This run uses the IHP SG13G2 PDK with a modified .lib file. The gates' delay, capacitance and power values were changed, so the results differ from those of the original IHP SG13G2. The other PDK files (.lef, .gds, wire RC) are unchanged.

## src/rtl/hazard_stall_ctrl.sv

```systemverilog
// ID/EX hazard and stall controller: load-use bubbles, multi-cycle FP freeze,
// mispredict flush and data-cache miss freeze, plus a saturating stall counter.
module hazard_stall_ctrl #(
    parameter int unsigned FP_LAT = 4,
    parameter int unsigned CNT_W  = 32
) (
    input  logic             clk,
    input  logic             rst,
    input  logic [4:0]       id_rs1,
    input  logic [4:0]       id_rs2,
    input  logic             id_uses_rs1,
    input  logic             id_uses_rs2,
    input  logic             id_src_fp,
    input  logic [4:0]       ex_rd,
    input  logic             ex_MemRd,
    input  logic             ex_RegWr,
    input  logic             ex_RegWr_fp,
    input  logic             ex_fp_multi,
    input  logic             ex_mispredict,
    input  logic             dcache_stall,
    output logic             pc_en,
    output logic             ifid_en,
    output logic             ifid_flush,
    output logic             idex_en,
    output logic             idex_flush,
    output logic             ex_hold,
    output logic             fp_busy,
    output logic [CNT_W-1:0] stall_cycles
);

    typedef enum logic [1:0] {StRun, StFpBusy, StMemWait} state_e;

    localparam logic [3:0] LatInit = 4'(FP_LAT - 2);

    state_e           state_q, state_d;
    logic [3:0]       lat_cnt_q, lat_cnt_d;
    logic             resume_fp_q, resume_fp_d;
    logic [CNT_W-1:0] stall_cycles_q, stall_cycles_d;

    logic rs_match, int_hit, fp_hit, load_use;

    assign rs_match = (id_uses_rs1 && (id_rs1 == ex_rd)) || (id_uses_rs2 && (id_rs2 == ex_rd));
    // x0 is hardwired in the integer file, but f0 is a real FP register
    assign int_hit  = ex_RegWr && !id_src_fp && (ex_rd != 5'd0);
    assign fp_hit   = ex_RegWr_fp && id_src_fp;
    assign load_use = ex_MemRd && rs_match && (int_hit || fp_hit);

    always_comb begin
        state_d     = state_q;
        lat_cnt_d   = lat_cnt_q;
        resume_fp_d = resume_fp_q;
        if (dcache_stall) begin
            // Remember whether an FP op was in flight so its count survives the miss
            if (state_q != StMemWait) begin
                resume_fp_d = (state_q == StFpBusy);
            end
            state_d = StMemWait;
        end else begin
            unique case (state_q)
                StRun: begin
                    if (ex_fp_multi) begin
                        state_d   = StFpBusy;
                        lat_cnt_d = LatInit;
                    end
                end
                StFpBusy: begin
                    if (lat_cnt_q == 4'd0) begin
                        state_d = StRun;
                    end else begin
                        lat_cnt_d = lat_cnt_q - 4'd1;
                    end
                end
                StMemWait: begin
                    state_d     = resume_fp_q ? StFpBusy : StRun;
                    resume_fp_d = 1'b0;
                end
                default: state_d = StRun;
            endcase
        end
    end

    always_comb begin
        pc_en      = 1'b1;
        ifid_en    = 1'b1;
        ifid_flush = 1'b0;
        idex_en    = 1'b1;
        idex_flush = 1'b0;
        ex_hold    = 1'b0;
        fp_busy    = 1'b0;
        if (!rst) begin
            fp_busy = (state_q == StFpBusy);
            if (dcache_stall || (state_q == StMemWait) || (state_q == StFpBusy)) begin
                pc_en   = 1'b0;
                ifid_en = 1'b0;
                idex_en = 1'b0;
                ex_hold = 1'b1;
            end else if (ex_mispredict) begin
                ifid_flush = 1'b1;
                idex_flush = 1'b1;
            end else if (load_use) begin
                pc_en      = 1'b0;
                ifid_en    = 1'b0;
                idex_flush = 1'b1;
            end
        end
    end

    always_comb begin
        stall_cycles_d = stall_cycles_q;
        if (!pc_en && (stall_cycles_q != {CNT_W{1'b1}})) begin
            stall_cycles_d = stall_cycles_q + CNT_W'(1);
        end
    end

    assign stall_cycles = stall_cycles_q;

    always_ff @(posedge clk) begin
        if (rst) begin
            state_q        <= StRun;
            lat_cnt_q      <= 4'd0;
            resume_fp_q    <= 1'b0;
            stall_cycles_q <= '0;
        end else begin
            state_q        <= state_d;
            lat_cnt_q      <= lat_cnt_d;
            resume_fp_q    <= resume_fp_d;
            stall_cycles_q <= stall_cycles_d;
        end
    end

endmodule

```

## config.mk

```make
export PLATFORM = ihp-sg13g2
export DESIGN_NAME = hazard_stall_ctrl
export DESIGN_NICKNAME = d
export VERILOG_FILES = /design/src/rtl/hazard_stall_ctrl.sv
export SDC_FILE = /design/constraint.sdc
export NUM_CORES = 1
export LEC_CHECK = 0
export BUFFER_PORTS_ARGS = -buffer_cell sg13g2_buf_1
export CORE_MARGIN = 24
export CORE_UTILIZATION = 55
export CTS_CLUSTER_DIAMETER = 60
export DETAILED_ROUTE_END_ITERATION = 8
export LIB_FILES = /design/modified/sg13g2_stdcell_typ_1p20V_25C.lib
export MAX_ROUTING_LAYER = Metal4
export PLACE_DENSITY = 0.88
export RECOVER_POWER = 25
export SLEW_MARGIN = 30
export SYNTH_ARGS = -nofsm -noshare
export SYNTH_HDL_FRONTEND = slang
export SYNTH_SLANG_ARGS = --single-unit
export TNS_END_PERCENT = 30
```

## constraint.sdc

```tcl
create_clock -name clk -period 1.4 [get_ports clk]
set_clock_uncertainty 0.2 [all_clocks]
set_input_delay 0.07 -clock clk [delete_from_list [all_inputs] [get_ports clk]]
set_output_delay 0.07 -clock clk [all_outputs]
set_load 0.1 [all_outputs]
```

## ihp-sg13g2_excerpts/config.mk

```make
# From ihp-sg13g2/config.mk (excerpt)
# A value set with ?= is a default, which the design's own settings replace.
export DONT_USE_CELLS += \
sg13g2_lgcp_1 \
sg13g2_sighold \
sg13g2_slgcp_1 \
sg13g2_dfrbp_2
export IO_PLACER_V ?= Metal2
export IO_PLACER_H ?= Metal3
export CORE_MARGIN ?= 17.5
export PLACE_DENSITY ?= 0.65
export MIN_ROUTING_LAYER    ?= Metal2
export MAX_ROUTING_LAYER    ?= Metal5
```

## ihp-sg13g2_excerpts/tech.lef

```lef
# From ihp-sg13g2/lef/sg13g2_tech.lef (excerpt)
LAYER Metal1
  TYPE ROUTING ;
  DIRECTION HORIZONTAL ;
  PITCH 0.42 ;
  WIDTH 0.16 ;
END Metal1
LAYER Metal2
  TYPE ROUTING ;
  DIRECTION VERTICAL ;
  PITCH 0.48 ;
  WIDTH 0.20 ;
END Metal2
LAYER Metal3
  TYPE ROUTING ;
  DIRECTION HORIZONTAL ;
  PITCH 0.42 ;
  WIDTH 0.20 ;
END Metal3
LAYER Metal4
  TYPE ROUTING ;
  DIRECTION VERTICAL ;
  PITCH 0.48 ;
  WIDTH 0.20 ;
END Metal4
LAYER Metal5
  TYPE ROUTING ;
  DIRECTION HORIZONTAL ;
  PITCH 0.42 ;
  WIDTH 0.20 ;
END Metal5
# From ihp-sg13g2/lef/sg13g2_stdcell.lef (excerpt)
SITE CoreSite
  CLASS CORE ;
  SIZE 0.48 BY 3.78 ;
END CoreSite
```

## ihp-sg13g2_excerpts/setRC.tcl

```tcl
# From ihp-sg13g2/setRC.tcl (excerpt)
# Resistance in kohm and capacitance in pF, per um of wire. Final timing uses extracted values instead.
set_layer_rc -layer Metal2 -resistance 2.53519E-03 -capacitance 1.69121E-04
set_layer_rc -layer Metal3 -resistance 1.54329E-03 -capacitance 1.82832E-04
set_layer_rc -layer Metal4 -resistance 6.31424E-04 -capacitance 1.66454E-04
set_layer_rc -layer Metal5 -resistance 6.84051E-04 -capacitance 8.57431E-05
set_wire_rc -signal -resistance 2.07259E-03 -capacitance 1.73072E-04
set_wire_rc -clock -resistance 2.48603E-03 -capacitance 1.44812E-04
```

## ihp-sg13g2_excerpts/modified/cells.lib

```liberty
/* Modified .lib (not the original IHP SG13G2 values) */
/* Excerpt of the modified library that the flow read. It holds, for a selection of cell families,
   the type with the most total area after synthesis of run 1. It also covers part of the worst
   setup path after layout of run 1. Some of that path's arcs have their delay table, with only the
   index points near the path's slews and loads. Of an arc's conditions, only those that set its
   delay on the path are kept. The other tables are samples, cut to their first index points.
   Everything else is left out. */
/* /design/modified/sg13g2_stdcell_typ_1p20V_25C.lib (modified) */
library (sg13g2_stdcell_typ_1p20V_25C) {
  delay_model : table_lookup;
  capacitive_load_unit (1,pf);
  leakage_power_unit : "1pW";
  time_unit : "1ns";
  voltage_unit : "1V";
  nom_voltage : 1.2;
  power_lut_template (POWER_7x7ds1) {
    variable_1 : input_transition_time;
    variable_2 : total_output_net_capacitance;
  }
  lu_table_template (TIMING_DELAY_7x7ds1) {
    variable_1 : input_net_transition;
    variable_2 : total_output_net_capacitance;
  }
  power_lut_template (passive_POWER_7x1ds1) {
    variable_1 : input_transition_time;
  }
  cell (sg13g2_a21oi_1) {
    area : 9.072;
    cell_leakage_power : 170.571;
    pin (Y) {
      direction : "output";
      function : "!((A1*A2)+B1)";
      max_capacitance : 0.3;
    }
    pin (A1) {
      direction : "input";
      capacitance : 0.00430991;
    }
    pin (A2) {
      direction : "input";
      capacitance : 0.00436077;
    }
    pin (B1) {
      direction : "input";
      capacitance : 0.00411595;
    }
  }
  cell (sg13g2_a221oi_1) {
    area : 14.5152;
    pin (Y) {
      direction : "output";
      function : "!((A1*A2)+(B1*B2)+C1)";
      max_capacitance : 0.3;
      timing () {
        related_pin : "C1";
        timing_sense : negative_unate;
        timing_type : combinational;
        when : "(!A1 * !A2 * B1 * !B2)";
        cell_rise (TIMING_DELAY_7x7ds1) {
          index_1 ("0.0186, 0.0966");
          index_2 ("0.001, 0.0234, 0.039");
          values ( \
            "0.0352845, 0.132173, 0.198184", \
            "0.0517554, 0.150904, 0.217204" \
          );
        }
      }
    }
    pin (A1) {
      direction : "input";
      capacitance : 0.00424217;
    }
    pin (A2) {
      direction : "input";
      capacitance : 0.00429353;
    }
    pin (B1) {
      direction : "input";
      capacitance : 0.00418208;
    }
    pin (B2) {
      direction : "input";
      capacitance : 0.00431944;
    }
    pin (C1) {
      direction : "input";
      capacitance : 0.00408394;
    }
  }
  cell (sg13g2_and3_1) {
    area : 12.7008;
    cell_leakage_power : 387.188;
    pin (X) {
      direction : "output";
      function : "(A*B*C)";
      max_capacitance : 0.3;
      timing () {
        related_pin : "A";
        timing_sense : positive_unate;
        timing_type : combinational;
        cell_rise (TIMING_DELAY_7x7ds1) {
          index_1 ("0.0186, 0.0966, 0.174");
          index_2 ("0.001, 0.0234, 0.039");
          values ( \
            "0.0575363, 0.105925, 0.134061", \
            "0.077888, 0.126604, 0.154924", \
            "0.0927034, 0.142401, 0.170736" \
          );
        }
      }
    }
    pin (A) {
      direction : "input";
      capacitance : 0.00367679;
    }
    pin (B) {
      direction : "input";
      capacitance : 0.00364589;
    }
    pin (C) {
      direction : "input";
      capacitance : 0.0036576;
    }
  }
  cell (sg13g2_buf_1) {
    area : 7.2576;
    pin (X) {
      direction : "output";
      function : "A";
      max_capacitance : 0.3;
      timing () {
        related_pin : "A";
        timing_sense : positive_unate;
        timing_type : combinational;
        cell_rise (TIMING_DELAY_7x7ds1) {
          index_1 ("0.0966, 0.174");
          index_2 ("0.001, 0.0234");
          values ( \
            "0.0804851, 0.144751", \
            "0.100674, 0.165656" \
          );
        }
      }
    }
    pin (A) {
      direction : "input";
      capacitance : 0.00228602;
    }
  }
  cell (sg13g2_buf_16) {
    area : 45.36;
    cell_leakage_power : 2188.92;
    pin (X) {
      direction : "output";
      function : "A";
      max_capacitance : 4.8;
    }
    pin (A) {
      direction : "input";
      capacitance : 0.0172204;
    }
  }
  cell (sg13g2_dfrbpq_1) {
    area : 48.9888;
    cell_leakage_power : 735.143;
    pin (Q) {
      direction : "output";
      function : "IQ";
      max_capacitance : 0.3;
      timing () {
        related_pin : "CLK";
        timing_sense : non_unate;
        timing_type : rising_edge;
        cell_rise (TIMING_DELAY_7x7ds1) {
          index_1 ("0.0186, 0.0966, 0.174");
          index_2 ("0.0234, 0.039, 0.0648");
          values ( \
            "0.132934, 0.158923, 0.202045", \
            "0.155821, 0.18188, 0.224788", \
            "0.17115, 0.197203, 0.240103" \
          );
        }
      }
    }
    pin (CLK) {
      direction : "input";
      capacitance : 0.00357289;
      internal_power () {
        rise_power (passive_POWER_7x1ds1) {
          index_1 ("0.0186, 0.0966");
          values ( \
            "0.0142504, 0.013752" \
          );
        }
      }
    }
    pin (D) {
      direction : "input";
      capacitance : 0.00183131;
    }
    pin (RESET_B) {
      direction : "input";
      capacitance : 0.00656179;
    }
    ff (IQ,IQN) {
      clear : "RESET_B'";
      clocked_on : "CLK";
      next_state : "D";
    }
  }
  cell (sg13g2_inv_1) {
    area : 5.4432;
    cell_leakage_power : 87.5744;
    pin (Y) {
      direction : "output";
      function : "!(A)";
      max_capacitance : 0.3;
      timing () {
        related_pin : "A";
        timing_sense : negative_unate;
        timing_type : combinational;
        cell_rise (TIMING_DELAY_7x7ds1) {
          index_1 ("0.0186, 0.0966, 0.174");
          index_2 ("0.001, 0.0234");
          values ( \
            "0.0143953, 0.0594278", \
            "0.0278834, 0.0891653", \
            "0.0346215, 0.112721" \
          );
        }
      }
    }
    pin (A) {
      direction : "input";
      capacitance : 0.00283878;
    }
  }
  cell (sg13g2_mux2_1) {
    area : 18.144;
    cell_leakage_power : 332.558;
    pin (X) {
      direction : "output";
      function : "(!S*A0)+(S*A1)";
      max_capacitance : 0.3;
      timing () {
        related_pin : "A0";
        timing_sense : positive_unate;
        timing_type : combinational;
        cell_rise (TIMING_DELAY_7x7ds1) {
          index_1 ("0.0186, 0.0966");
          index_2 ("0.001, 0.0234, 0.039");
          values ( \
            "0.0443246, 0.0839456, 0.10885", \
            "0.0642493, 0.104057, 0.129016" \
          );
        }
      }
      internal_power () {
        related_pin : "S";
        rise_power (POWER_7x7ds1) {
          index_1 ("0.0186, 0.0966, 0.174");
          index_2 ("0.001, 0.0234, 0.039");
          values ( \
            "0.00680758, 0.00709303, 0.00711365", \
            "0.00673907, 0.00701005, 0.00705385", \
            "0.00671567, 0.00693355, 0.00697975" \
          );
        }
      }
    }
    pin (A0) {
      direction : "input";
      capacitance : 0.00294738;
    }
    pin (A1) {
      direction : "input";
      capacitance : 0.00305769;
    }
    pin (S) {
      direction : "input";
      capacitance : 0.00535333;
    }
  }
  cell (sg13g2_nand2_1) {
    area : 7.2576;
    cell_leakage_power : 125.118;
    pin (Y) {
      direction : "output";
      function : "!(A*B)";
      max_capacitance : 0.3;
      timing () {
        related_pin : "A";
        timing_sense : negative_unate;
        timing_type : combinational;
        cell_rise (TIMING_DELAY_7x7ds1) {
          index_1 ("0.0186, 0.0966");
          index_2 ("0.001, 0.0234, 0.039");
          values ( \
            "0.0172657, 0.0660138, 0.098873", \
            "0.0332163, 0.0984299, 0.132461" \
          );
        }
      }
    }
    pin (A) {
      direction : "input";
      capacitance : 0.00328996;
    }
    pin (B) {
      direction : "input";
      capacitance : 0.00339506;
    }
  }
  cell (sg13g2_nor2_1) {
    area : 7.2576;
    cell_leakage_power : 231.357;
    pin (Y) {
      direction : "output";
      function : "!(A+B)";
      max_capacitance : 0.3;
      timing () {
        related_pin : "B";
        timing_sense : negative_unate;
        timing_type : combinational;
        cell_fall (TIMING_DELAY_7x7ds1) {
          index_1 ("0.0186, 0.0966");
          index_2 ("0.001, 0.0234, 0.039");
          values ( \
            "0.0118469, 0.0398199, 0.0584339", \
            "0.0233261, 0.0646817, 0.0848831" \
          );
        }
      }
      internal_power () {
        related_pin : "B";
        rise_power (POWER_7x7ds1) {
          index_1 ("0.0186, 0.0966");
          index_2 ("0.001, 0.0234, 0.039");
          values ( \
            "0.00234026, 0.00277798, 0.00278061", \
            "0.00225287, 0.00251261, 0.00254983" \
          );
        }
      }
    }
    pin (A) {
      direction : "input";
      capacitance : 0.00374004;
    }
    pin (B) {
      direction : "input";
      capacitance : 0.00359044;
    }
  }
  cell (sg13g2_o21ai_1) {
    area : 9.072;
    cell_leakage_power : 325.465;
    pin (Y) {
      direction : "output";
      function : "!((A1+A2)*B1)";
      max_capacitance : 0.3;
      timing () {
        related_pin : "A1";
        timing_sense : negative_unate;
        timing_type : combinational;
        cell_rise (TIMING_DELAY_7x7ds1) {
          index_1 ("0.0186, 0.0966");
          index_2 ("0.001, 0.0234, 0.039");
          values ( \
            "0.0581521, 0.194555, 0.287956", \
            "0.082953, 0.222748, 0.316395" \
          );
        }
      }
    }
    pin (A1) {
      direction : "input";
      capacitance : 0.00472017;
    }
    pin (A2) {
      direction : "input";
      capacitance : 0.00467684;
    }
    pin (B1) {
      direction : "input";
      capacitance : 0.00449348;
    }
  }
  cell (sg13g2_or3_2) {
    area : 14.5152;
    cell_leakage_power : 466.855;
    pin (X) {
      direction : "output";
      function : "(A+B+C)";
      max_capacitance : 0.6;
      timing () {
        related_pin : "A";
        timing_sense : positive_unate;
        timing_type : combinational;
        cell_rise (TIMING_DELAY_7x7ds1) {
          index_1 ("0.0186, 0.0966");
          index_2 ("0.001, 0.0468, 0.078");
          values ( \
            "0.0573409, 0.114057, 0.147881", \
            "0.0910487, 0.148309, 0.182035" \
          );
        }
      }
    }
    pin (A) {
      direction : "input";
      capacitance : 0.00248226;
    }
    pin (B) {
      direction : "input";
      capacitance : 0.00242068;
    }
    pin (C) {
      direction : "input";
      capacitance : 0.00230084;
    }
  }
  cell (sg13g2_tiehi) {
    area : 7.2576;
    cell_leakage_power : 167.23;
    pin (L_HI) {
      direction : "output";
      function : "1";
    }
  }
  cell (sg13g2_xnor2_1) {
    area : 14.5152;
    pin (Y) {
      direction : "output";
      function : "!(A^B)";
      max_capacitance : 0.3;
      timing () {
        related_pin : "A";
        timing_sense : non_unate;
        timing_type : combinational;
        cell_rise (TIMING_DELAY_7x7ds1) {
          index_1 ("0.0186, 0.0966");
          index_2 ("0.001, 0.0234");
          values ( \
            "0.0293739, 0.100664", \
            "0.0442464, 0.118035" \
          );
        }
      }
    }
    pin (A) {
      direction : "input";
      capacitance : 0.00702724;
    }
    pin (B) {
      direction : "input";
      capacitance : 0.00636039;
    }
  }
  cell (sg13g2_xor2_1) {
    area : 14.5152;
    cell_leakage_power : 253.199;
    pin (X) {
      direction : "output";
      function : "(A^B)";
      max_capacitance : 0.3;
    }
    pin (A) {
      direction : "input";
      capacitance : 0.00718159;
    }
    pin (B) {
      direction : "input";
      capacitance : 0.00641951;
    }
  }
}
```

Results with the modified .lib:
Word-level counts from Yosys, hierarchy flattened
Cells that the tools add are included.

cells by class
  $add $sub $neg = 2
  eq/ne operators = 12
  multiplexer cells = 27
  bitwise gates (word level) = 1
  reduce and logical (&&, ||, !) cells = 24

operator list
  operator                                                                 count
  32-bit by 1-bit adder with 32-bit output, second input constant          1
  32-bit inequality test, second input constant                            1
  1-bit 2-to-1 mux                                                         20
  5-bit equality test                                                      2
  1-bit logical AND                                                        8
  4-bit 2-to-1 mux                                                         2
  4-bit case mux with 2 select lines                                       1
  2-bit 2-to-1 mux                                                         3
  2-bit inequality test, second input constant                             3
  2-bit case mux with 3 select lines                                       1
  2-bit AND reduction                                                      3
  5-bit nonzero test                                                       1
  4-bit zero test                                                          1
  1-bit logical OR                                                         4
  2-bit by 1-bit inequality test with 1-bit output, second input constant  2
  4-bit AND reduction                                                      1
  2-bit nonzero test                                                       2
  4-bit by 1-bit subtractor with 4-bit output, second input constant       1
  3-bit by 2-bit inequality test with 1-bit output, second input constant  1
  3-bit inequality test, second input constant                             1
  2-bit by 1-bit equality test with 1-bit output, second input constant    1
  2-bit equality test, second input constant                               1
  1-bit zero test                                                          2
  2-bit zero test                                                          1
  other kinds (2)                                                          2

storage, ports and cells
  flip-flop bits (word level) = 39
  word-level logic and storage cells = 71

Depth between registers and ports, before layout
Gate-level depths: netlist of run 1.

  depth after elaboration = 11
  mapped depth = 9
  gate-level depth less buffers = 6

Worst setup path after synthesis of run 1
OpenSTA, ideal clock, no wires.

  path kind = register to output
  start point = register state_q[0]
  end point = output port pc_en
  arrival = 1.224 ns
  slack = -0.094 ns
  stages on the path, launching flop included = 8
  path buffers = 2
  cells stage by stage = dfrbpq_1 -> buf_4 -> xnor2_1 -> a21oi_2 -> a221oi_1 -> nor2_1 -> inv_1 -> buf_1

between the ends
  cells in the longest elaborated chain, start to end = 5
  elaborated cells on any way between the ends = 6

ends and longest elaborated chain
  element                           line  text
  start: declaration                35    state_e state_q, state_d;
  start signal: assignment          119   state_q <= StRun;
  start signal: assignment          124   state_q <= state_d;
  2-bit equality test               92    if (dcache_stall || (state_q == StMemWait) || (state_q == StFpBusy)) begin
  1-bit logical OR                  92
  1-bit logical OR *                92
  1-bit 2-to-1 mux * (2 in series)  n/a
  end: declaration                  21    output logic pc_en,

Mark *: on every way between the ends. The rest lies on a longest branch, timed or not.

Final worst setup path of run 1
  start point = register state_q[1]
  end point = register stall_cycles_q[30], in the netlist stall_cycles[30]

between the ends
  cells in the longest elaborated chain, start to end = 7
  elaborated cells on any way between the ends = 8

ends and longest elaborated chain
  element                 line  text
  2-bit equality test     92
  1-bit logical OR        92
  1-bit logical OR *      92
  1-bit 2-to-1 mux *      92
  1-bit 2-to-1 mux *      90    if (!rst) begin
  1-bit zero test *       110   if (!pc_en && (stall_cycles_q != {CNT_W{1'b1}})) begin
  1-bit logical AND *     110
  end signal: assignment  127   stall_cycles_q <= stall_cycles_d;
  end: declaration        38    logic [CNT_W-1:0] stall_cycles_q, stall_cycles_d;

Marks and branches as above.
A chain may end at the register's enable or synchronous reset.

The excerpt's cells in the synthesized netlist of run 1
cells by type
  cell              count  total area (µm²)
  dfrbpq_1          39     1,910.6
  mux2_1            23     417.3
  nor2_1            39     283.0
  and3_1            10     127.0
  xor2_1            8      116.1
  nand2_1           15     108.9
  o21ai_1           12     108.9
  inv_1             19     103.4
  a21oi_1           11     99.8
  buf_16            2      90.7
  or3_2             4      58.1
  buf_1             7      50.8
  a221oi_1          3      43.5
  xnor2_1           3      43.5
  tiehi             1      7.3
  other types (20)  86     972.3
  all cells         282    4,541.3

Worst setup path after layout of run 1, arc by arc
With extracted wires. A load is pins plus wire; the timer also models wire resistance, so a delay can differ from the table's value at that load.

launch
  path kind = register to register
  launch clock arrival = 0.2221 ns

arc by arc
  cell           arc       edges         input wire delay (ns)  slew at the input (ns)  load (pF)  arc delay (ns)
  dfrbpq_1       CLK to Q  rise to rise  0.0000                 0.0457                  0.0308     0.1528
  xnor2_1        A to Y    rise to rise  0.0005                 0.0782                  0.0159     0.0892
  a21oi_2        A2 to Y   rise to fall  0.0002                 0.0847                  0.0227     0.0662
  a221oi_1       C1 to Y   fall to rise  0.0002                 0.0512                  0.0088     0.0763
  buf_1          A to X    rise to rise  0.0001                 0.1003                  0.0218     0.1411
  nor2_1         B to Y    rise to fall  0.0002                 0.0938                  0.0087     0.0369
  dlygate4sd3_1  A to X    fall to fall  0.0001                 0.0293                  0.0054     0.3689
  a221oi_1       A1 to Y   fall to rise  0.0000                 0.0422                  0.0047     0.0863

end of the path
  arrival = 1.2412 ns
  data required time = 1.3431 ns
  slack = 0.1019 ns

Results with the modified .lib:
==> qor.yml, run 1 <==
whs_path_depth: 6
worstPathMaxFanout: 5
maxCapViolCount: 0
p_leak_nw: 412
seq_area_frac_synth_pct: 42.1
clkTransAtPathRegs_ps: 50
crit_cells: 7
fin_util_pct: 71.7
tapCellCount: 0
path_cells: "xnor2_1 -> a21oi_2 -> a221oi_1 -> buf_1 -> nor2_1 -> dlygate4sd3_1 -> a221oi_1"
violations: "negative hold slack"
cts_root_buffer: "buf_4"
die_area_sq_um: 19300
grt-ovfl-total: 0
setup_tns_ps: 0
nFillCells: 364
num_vias: 2333
drive_gt1_share_pct: 7.73
grt_max_degree: 9
nets: 441
synthTopCellsByArea: "dfrbpq_1 (42%), mux2_1 (9.2%), nor2_1 (6.2%), nor2b_1 (3.2%), and3_1 (2.8%)"
fp.dieW_um: 139
drc: 0
first_iter_violations: 159
area_growth_pct: 24.5
worst_path_most_repeated_cell: "a221oi_1"
cts-htree-levels: 3
wl_um: 9590
max_slew_margin_pct: 83.2
clock_path_buffers: 2
hpwl_um: 7260
grt_pass1_vias: 2330
irDropWorstVdd_mv: 2.89
cp_top_family: "buffers and inverters"
synth_top_cell_area_share_pct: 42.1
setup_violations: 0
synthDistinctLibCells: 35
portBuffers: 64
ant_nets: 0
hold_class: "input pin to register"
slowest_stage: "dlygate4sd3_1"
status: "finished with violations"
yosysTopAreaCell: "dfrbpq_1"
yosys_most_used_dff: "dfrbpq_1"
power.density_nw_per_um2: 499
syn_inst: 282
vias_per_cell: 5.64
routabilityCongestion: 0.707
drv_slew: 0
cts_tree: "built"
cp_data_required_time_ps: 1340
critPathKind: "register to register"
grt_first_pass_wirelength_um: 15200
rows: 23
diodes: 0
min_period_ps: 1300
drt_first_pass_iters: 4
die_y_um: 139
start_util_pct: 57.6
reg2regPathDepth: 7
ys_warn_count: 1
clock_latency_ps: 220
wl_metal3_um: 3980
post_drt_wl_per_cell_um: 23.2
max_freq_mhz: 770
syn_area_sq_um: 4540
rsz0062_at_grt: "no"
fanout_violations: 0
cp_data_arrival_time_ps: 1240
whs_ps: -8.34
hold_viol: 1
startpoint_type: "register"
antenna_found_initial: 0
track_usage_pct: 9.65
crit_buf_inv: 2
synth-seq-cells: 39
tightest_slew_ps: 422
wl_metal2_um: 5170
numCtsBuffers: 9
crit_path_max_incr_delay_ps: 370
core_area_sq_um: 7890
wl_metal4_um: 441
finalCritPeriodShare_pct: 92.7
clock-sinks: 39
cp-end-kind: "register"
io_pins: 65
post_cts.repair.setup_buffers: 0
synth_area_per_cell_sq_um: 16.1
[cell usage after synthesis (2+ instances only)]
cell	count
dfrbpq_1	39
nor2_1	39
mux2_1	23
inv_1	19
nor2b_1	16
nand2_1	15
nor3_1	13
o21ai_1	12
a21oi_1	11
and3_1	10
nand3_1	10
nand4_1	9
xor2_1	8
buf_1	7
a22oi_1	5
and4_1	5
nand3b_1	4
nor4_1	4
or3_2	4
a221oi_1	3
buf_4	3
nand2b_1	3
xnor2_1	3
and4_2	2
buf_16	2
buf_8	2
nor4_2	2
or3_1	2
[metal layers]
layer   part of all wire (%)  global-route usage, %
Metal5                     0                      -
Metal4                   4.6                  0.380
Metal3                    41                   10.0
Metal2                    54                   18.4
[kinds of logic after synthesis]
| logic type | synth area share, % |
|---|---|
| mux | 9.19 |
| xor+xnor | 3.52 |
| buf+inv | 7.39 |
| other cells | 0.160 |
| compound gates | 7.07 |
| simple gates | 30.6 |
| flops | 42.1 |
[tightest hold or removal path: stages]
cell and delay, ps:
buf_1 100, a21oi_2 40, a221oi_1 50, nor3_1 60
nand3b_1 40, a21oi_1 30
[path summary, 6_finish.rpt]
path                                        from          endpoint  slack, ps
worst max-delay path                  state_q[1]  stall_cycles[30]        100
worst min-delay path                         rst   stall_cycles[1]         -8
worst max register to register        state_q[1]  stall_cycles[30]        100
worst min register to register  stall_cycles[30]  stall_cycles[30]          0
[cell usage in the layout, fill, tap and decap left out, types with 2 or more instances in the layout]
cell type / count
nor3_1: 13
dfrbpq_1: 39
buf_1: 70
nor4_2: 2
a221oi_1: 3
and4_1: 5
nand4_1: 9
a22oi_1: 5
and4_2: 2
inv_1: 19
and3_1: 10
nand3b_1: 4
or3_1: 2
nand3_1: 10
dlygate4sd3_1: 16
a21oi_1: 11
buf_4: 12
or3_2: 4
nand2b_1: 3
buf_2: 7
tiehi: 39
xnor2_1: 3
nor2_1: 39
nand2_1: 15
nor4_1: 4
nor2b_1: 16
buf_8: 2
o21ai_1: 12
xor2_1: 8
mux2_1: 23
[repair_timing]
action,in CTS,in global routing
endpoints found under the hold margin,14,0
gates resized for setup,0,1
hold buffers,17,0
endpoints found under the setup margin,0,3
[sequential cells by signal (all words and copies together) (netlist names)]
| register | flops |
|---|---|
| lat_cnt_q | 4 |
| resume_fp_q | 1 |
| stall_cycles | 32 |
| state_q | 2 |
[cell type report]
| type | count | area (sq um) | area share, % |
|---|---|---|---|
| Multi-Input combinational cell | 209 | 2290 | 40.5 |
| Sequential cell | 39 | 1910 | 33.8 |
| Timing Repair Buffer | 98 | 924 | 16.3 |
| Tie cell | 39 | 283 | 5.01 |
| Clock buffer | 10 | 145 | 2.57 |
| Inverter | 19 | 103 | 1.83 |
[power breakdown]
group	internal [mW]	switching, mW
clock network	0.301	0.294
registers	1.95	0.0104
logic	0.0916	0.169
total	2.35	0.473
[stage by stage]
stage / total power [mW] / std cells / instance area (sq um) / setup slack [ps]
after floorplan: 2.17 / 320 / 4820 / 15.9
after global placement: 2.21 / 387 / 5230 / 112
after detailed placement: 2.21 / 387 / 5230 / 75.8
after CTS: 2.82 / 414 / 5660 / 67.1
after global routing: 2.90 / 414 / 5650 / 38.7
final: 2.82 / 414 / 5650 / 102
Power figures use the tool's default switching activity.
==> run 2: changes to the inputs <==
--- a/config.mk
+++ b/config.mk
@@ -14,6 +14,7 @@
 export MAX_ROUTING_LAYER = Metal4
 export PLACE_DENSITY = 0.88
 export RECOVER_POWER = 25
+export SETUP_SLACK_MARGIN = 0.5
 export SLEW_MARGIN = 30
 export SYNTH_ARGS = -nofsm -noshare
 export SYNTH_HDL_FRONTEND = slang
Results with the modified .lib:
==> qor.yml, run 2 (synthesis gave the netlist of run 1 again) <==
status: "finished with violations"  # unchanged
violations: "negative hold slack"  # unchanged
drt_first_pass_iters: 4  # unchanged
clock_latency_ps: 220  # about the same
maxCapViolCount: 0  # unchanged
postLayoutCellArea_sq_um: 6110  # was 5650 sq um
p_leak_nw: 357  # was 412 nW
postPlaceCellArea_sq_um: 5360  # was 5230 sq um
drv_slew: 0  # unchanged
power.density_nw_per_um2: 482  # was 499 nW/um^2
wl_metal3_um: 4620  # was 3980 um
r2r_setup_slack_ps: 110  # was 100 ps
grt_max_degree: 9  # unchanged
instances_no_fill: 447  # was 414
first_iter_violations: 278  # was 159
wl_metal2_um: 5980  # was 5170 um
whs_ps: -39.5  # was -8.34 ps
finalCritPeriodShare_pct: 92.3  # was 92.7%
clkTransAtPathRegs_ps: 50  # about the same
setup_tns_ps: 0  # unchanged
final_common_cell: "buf_1"  # unchanged
antenna_found_initial: 0  # unchanged
final_cell_mix: "buf_1 (104), tiehi (39), nor2_1 (36), dfrbpq_1 (28), mux2_1 (23)"  # was buf_1 (70), nor2_1 (39), dfrbpq_1 (39), tiehi (39), mux2_1 (23)
hold_viol: 2  # was 1
fanout_violations: 0  # unchanged
wl_metal4_um: 910  # was 441 um
irDropWorstVdd_mv: 5.11  # was 2.89 mV
post_drt_wl_per_cell_um: 25.7  # was 23.2 um
worstPathMaxFanout: 4  # was 5
cp_data_required_time_ps: 1360  # was 1340 ps
startpoint_type: "register"  # unchanged
min_period_ps: 1290  # was 1300 ps
cts_tree: "built"  # unchanged
core_area_sq_um: 7890  # unchanged
die_y_um: 139  # unchanged
drive_gt1_share_pct: 14.5  # was 7.73%
rows: 23  # unchanged
vias_per_cell: 6.11  # was 5.64
diodes: 0  # unchanged
hold_class: "input pin to register"  # unchanged
die_area_sq_um: 19300  # unchanged
cts_root_buffer: "buf_4"  # unchanged
drc: 0  # unchanged
portBuffers: 64  # unchanged
fp.dieW_um: 139  # unchanged
cp-end-kind: "register"  # unchanged
clock-sinks: 39  # unchanged
num_vias: 2730  # was 2,333
cts-htree-levels: 3  # unchanged
grt-ovfl-total: 0  # unchanged
routabilityCongestion: 0.726  # was 0.707
nets: 468  # was 441
tightest_slew_ps: 424  # was 422 ps
max_freq_mhz: 774  # was 770 MHz
largest_register_ffs: 32  # unchanged
area_growth_pct: 34.6  # was 24.5%
rsz0062_at_grt: "yes"  # was no
track_usage_pct: 10.3  # was 9.65%
tapCellCount: 0  # unchanged
ant_nets: 0  # unchanged
numCtsBuffers: 9  # unchanged
wl_um: 11500  # was 9590 um
critPathKind: "register to register"  # unchanged
cp_data_arrival_time_ps: 1250  # was 1240 ps
setup_violations: 0  # unchanged
hpwl_um: 7510  # was 7260 um
grt_pass1_vias: 2529  # was 2,330
dp_cells: 390  # was 387
max_slew_margin_pct: 83.1  # was 83.2%
clock_path_buffers: 2  # unchanged
grt_first_pass_wirelength_um: 16300  # was 15,200 um
start_util_pct: 57.6  # unchanged
io_pins: 65  # unchanged
run 2: cell types whose count changed in the layout (fill, tap and decap cells not counted), sizes merged:
cell | before | now
dlygate4sd2 | 1 | 0
buf | 91 | 131
dlygate4sd3 | 16 | 10
run 2: final timing paths:
| kind | cells after the start | to | from |
|---|---|---|---|
| setup / recovery | 7 | stall_cycles[13] | stall_cycles[6] |
| hold / removal | 6 | stall_cycles[30] | ex_mispredict |
| setup reg to reg | 7 | stall_cycles[13] | stall_cycles[6] |
| hold reg to reg | 2 | stall_cycles[30] | stall_cycles[30] |
run 2: layer usage:
metal,GRT usage (%),share of wire (%),vias up
Metal1,-,-,1300
Metal4,0,7.9,0
Metal5,-,0,-
Metal3,10.8,40,170
Metal2,20.1,52,1260
run 2: cell type report:
type,count,area [sq um]
inverter,19,109
fill,313,1770
timing repair buffer,125,1230
sequential,39,1930
clock buffer,16,189
multi-input combinational,209,2380
tie,39,283
run 2: repair_timing:
item,4_1_cts,5_1_grt
pin swaps,10,13
setup buffers,18,13
gates resized for setup,15,12
hold buffers,9,1
setup endpoints to repair,73,74
hold endpoints to repair,12,4
run 2: power by group:
part	total (mW)	switching, mW	internal, mW
Sequential	1.97	0.0100	1.96
Clock	0.681	0.324	0.357
Combinational	0.301	0.185	0.116
Total	2.95	0.519	2.43
run 2: stage by stage:
step	utilization (%)	setup slack, ps	power, mW
after floorplan	-	134	2.18
after global placement	68.0	185	2.22
after detailed placement	68.0	154	2.23
after CTS	75.5	252	2.93
after global routing	77.5	65.0	3.02
final	77.5	108	2.95
run 2: worst max-delay path: stages (launching register included):
cell	delay (ps)
dfrbpq_1	140
nand4_1	150
buf_1	130
nor2_1	50
and3_1	120
nand4_1	170
or4_2	230
nand2_2	30
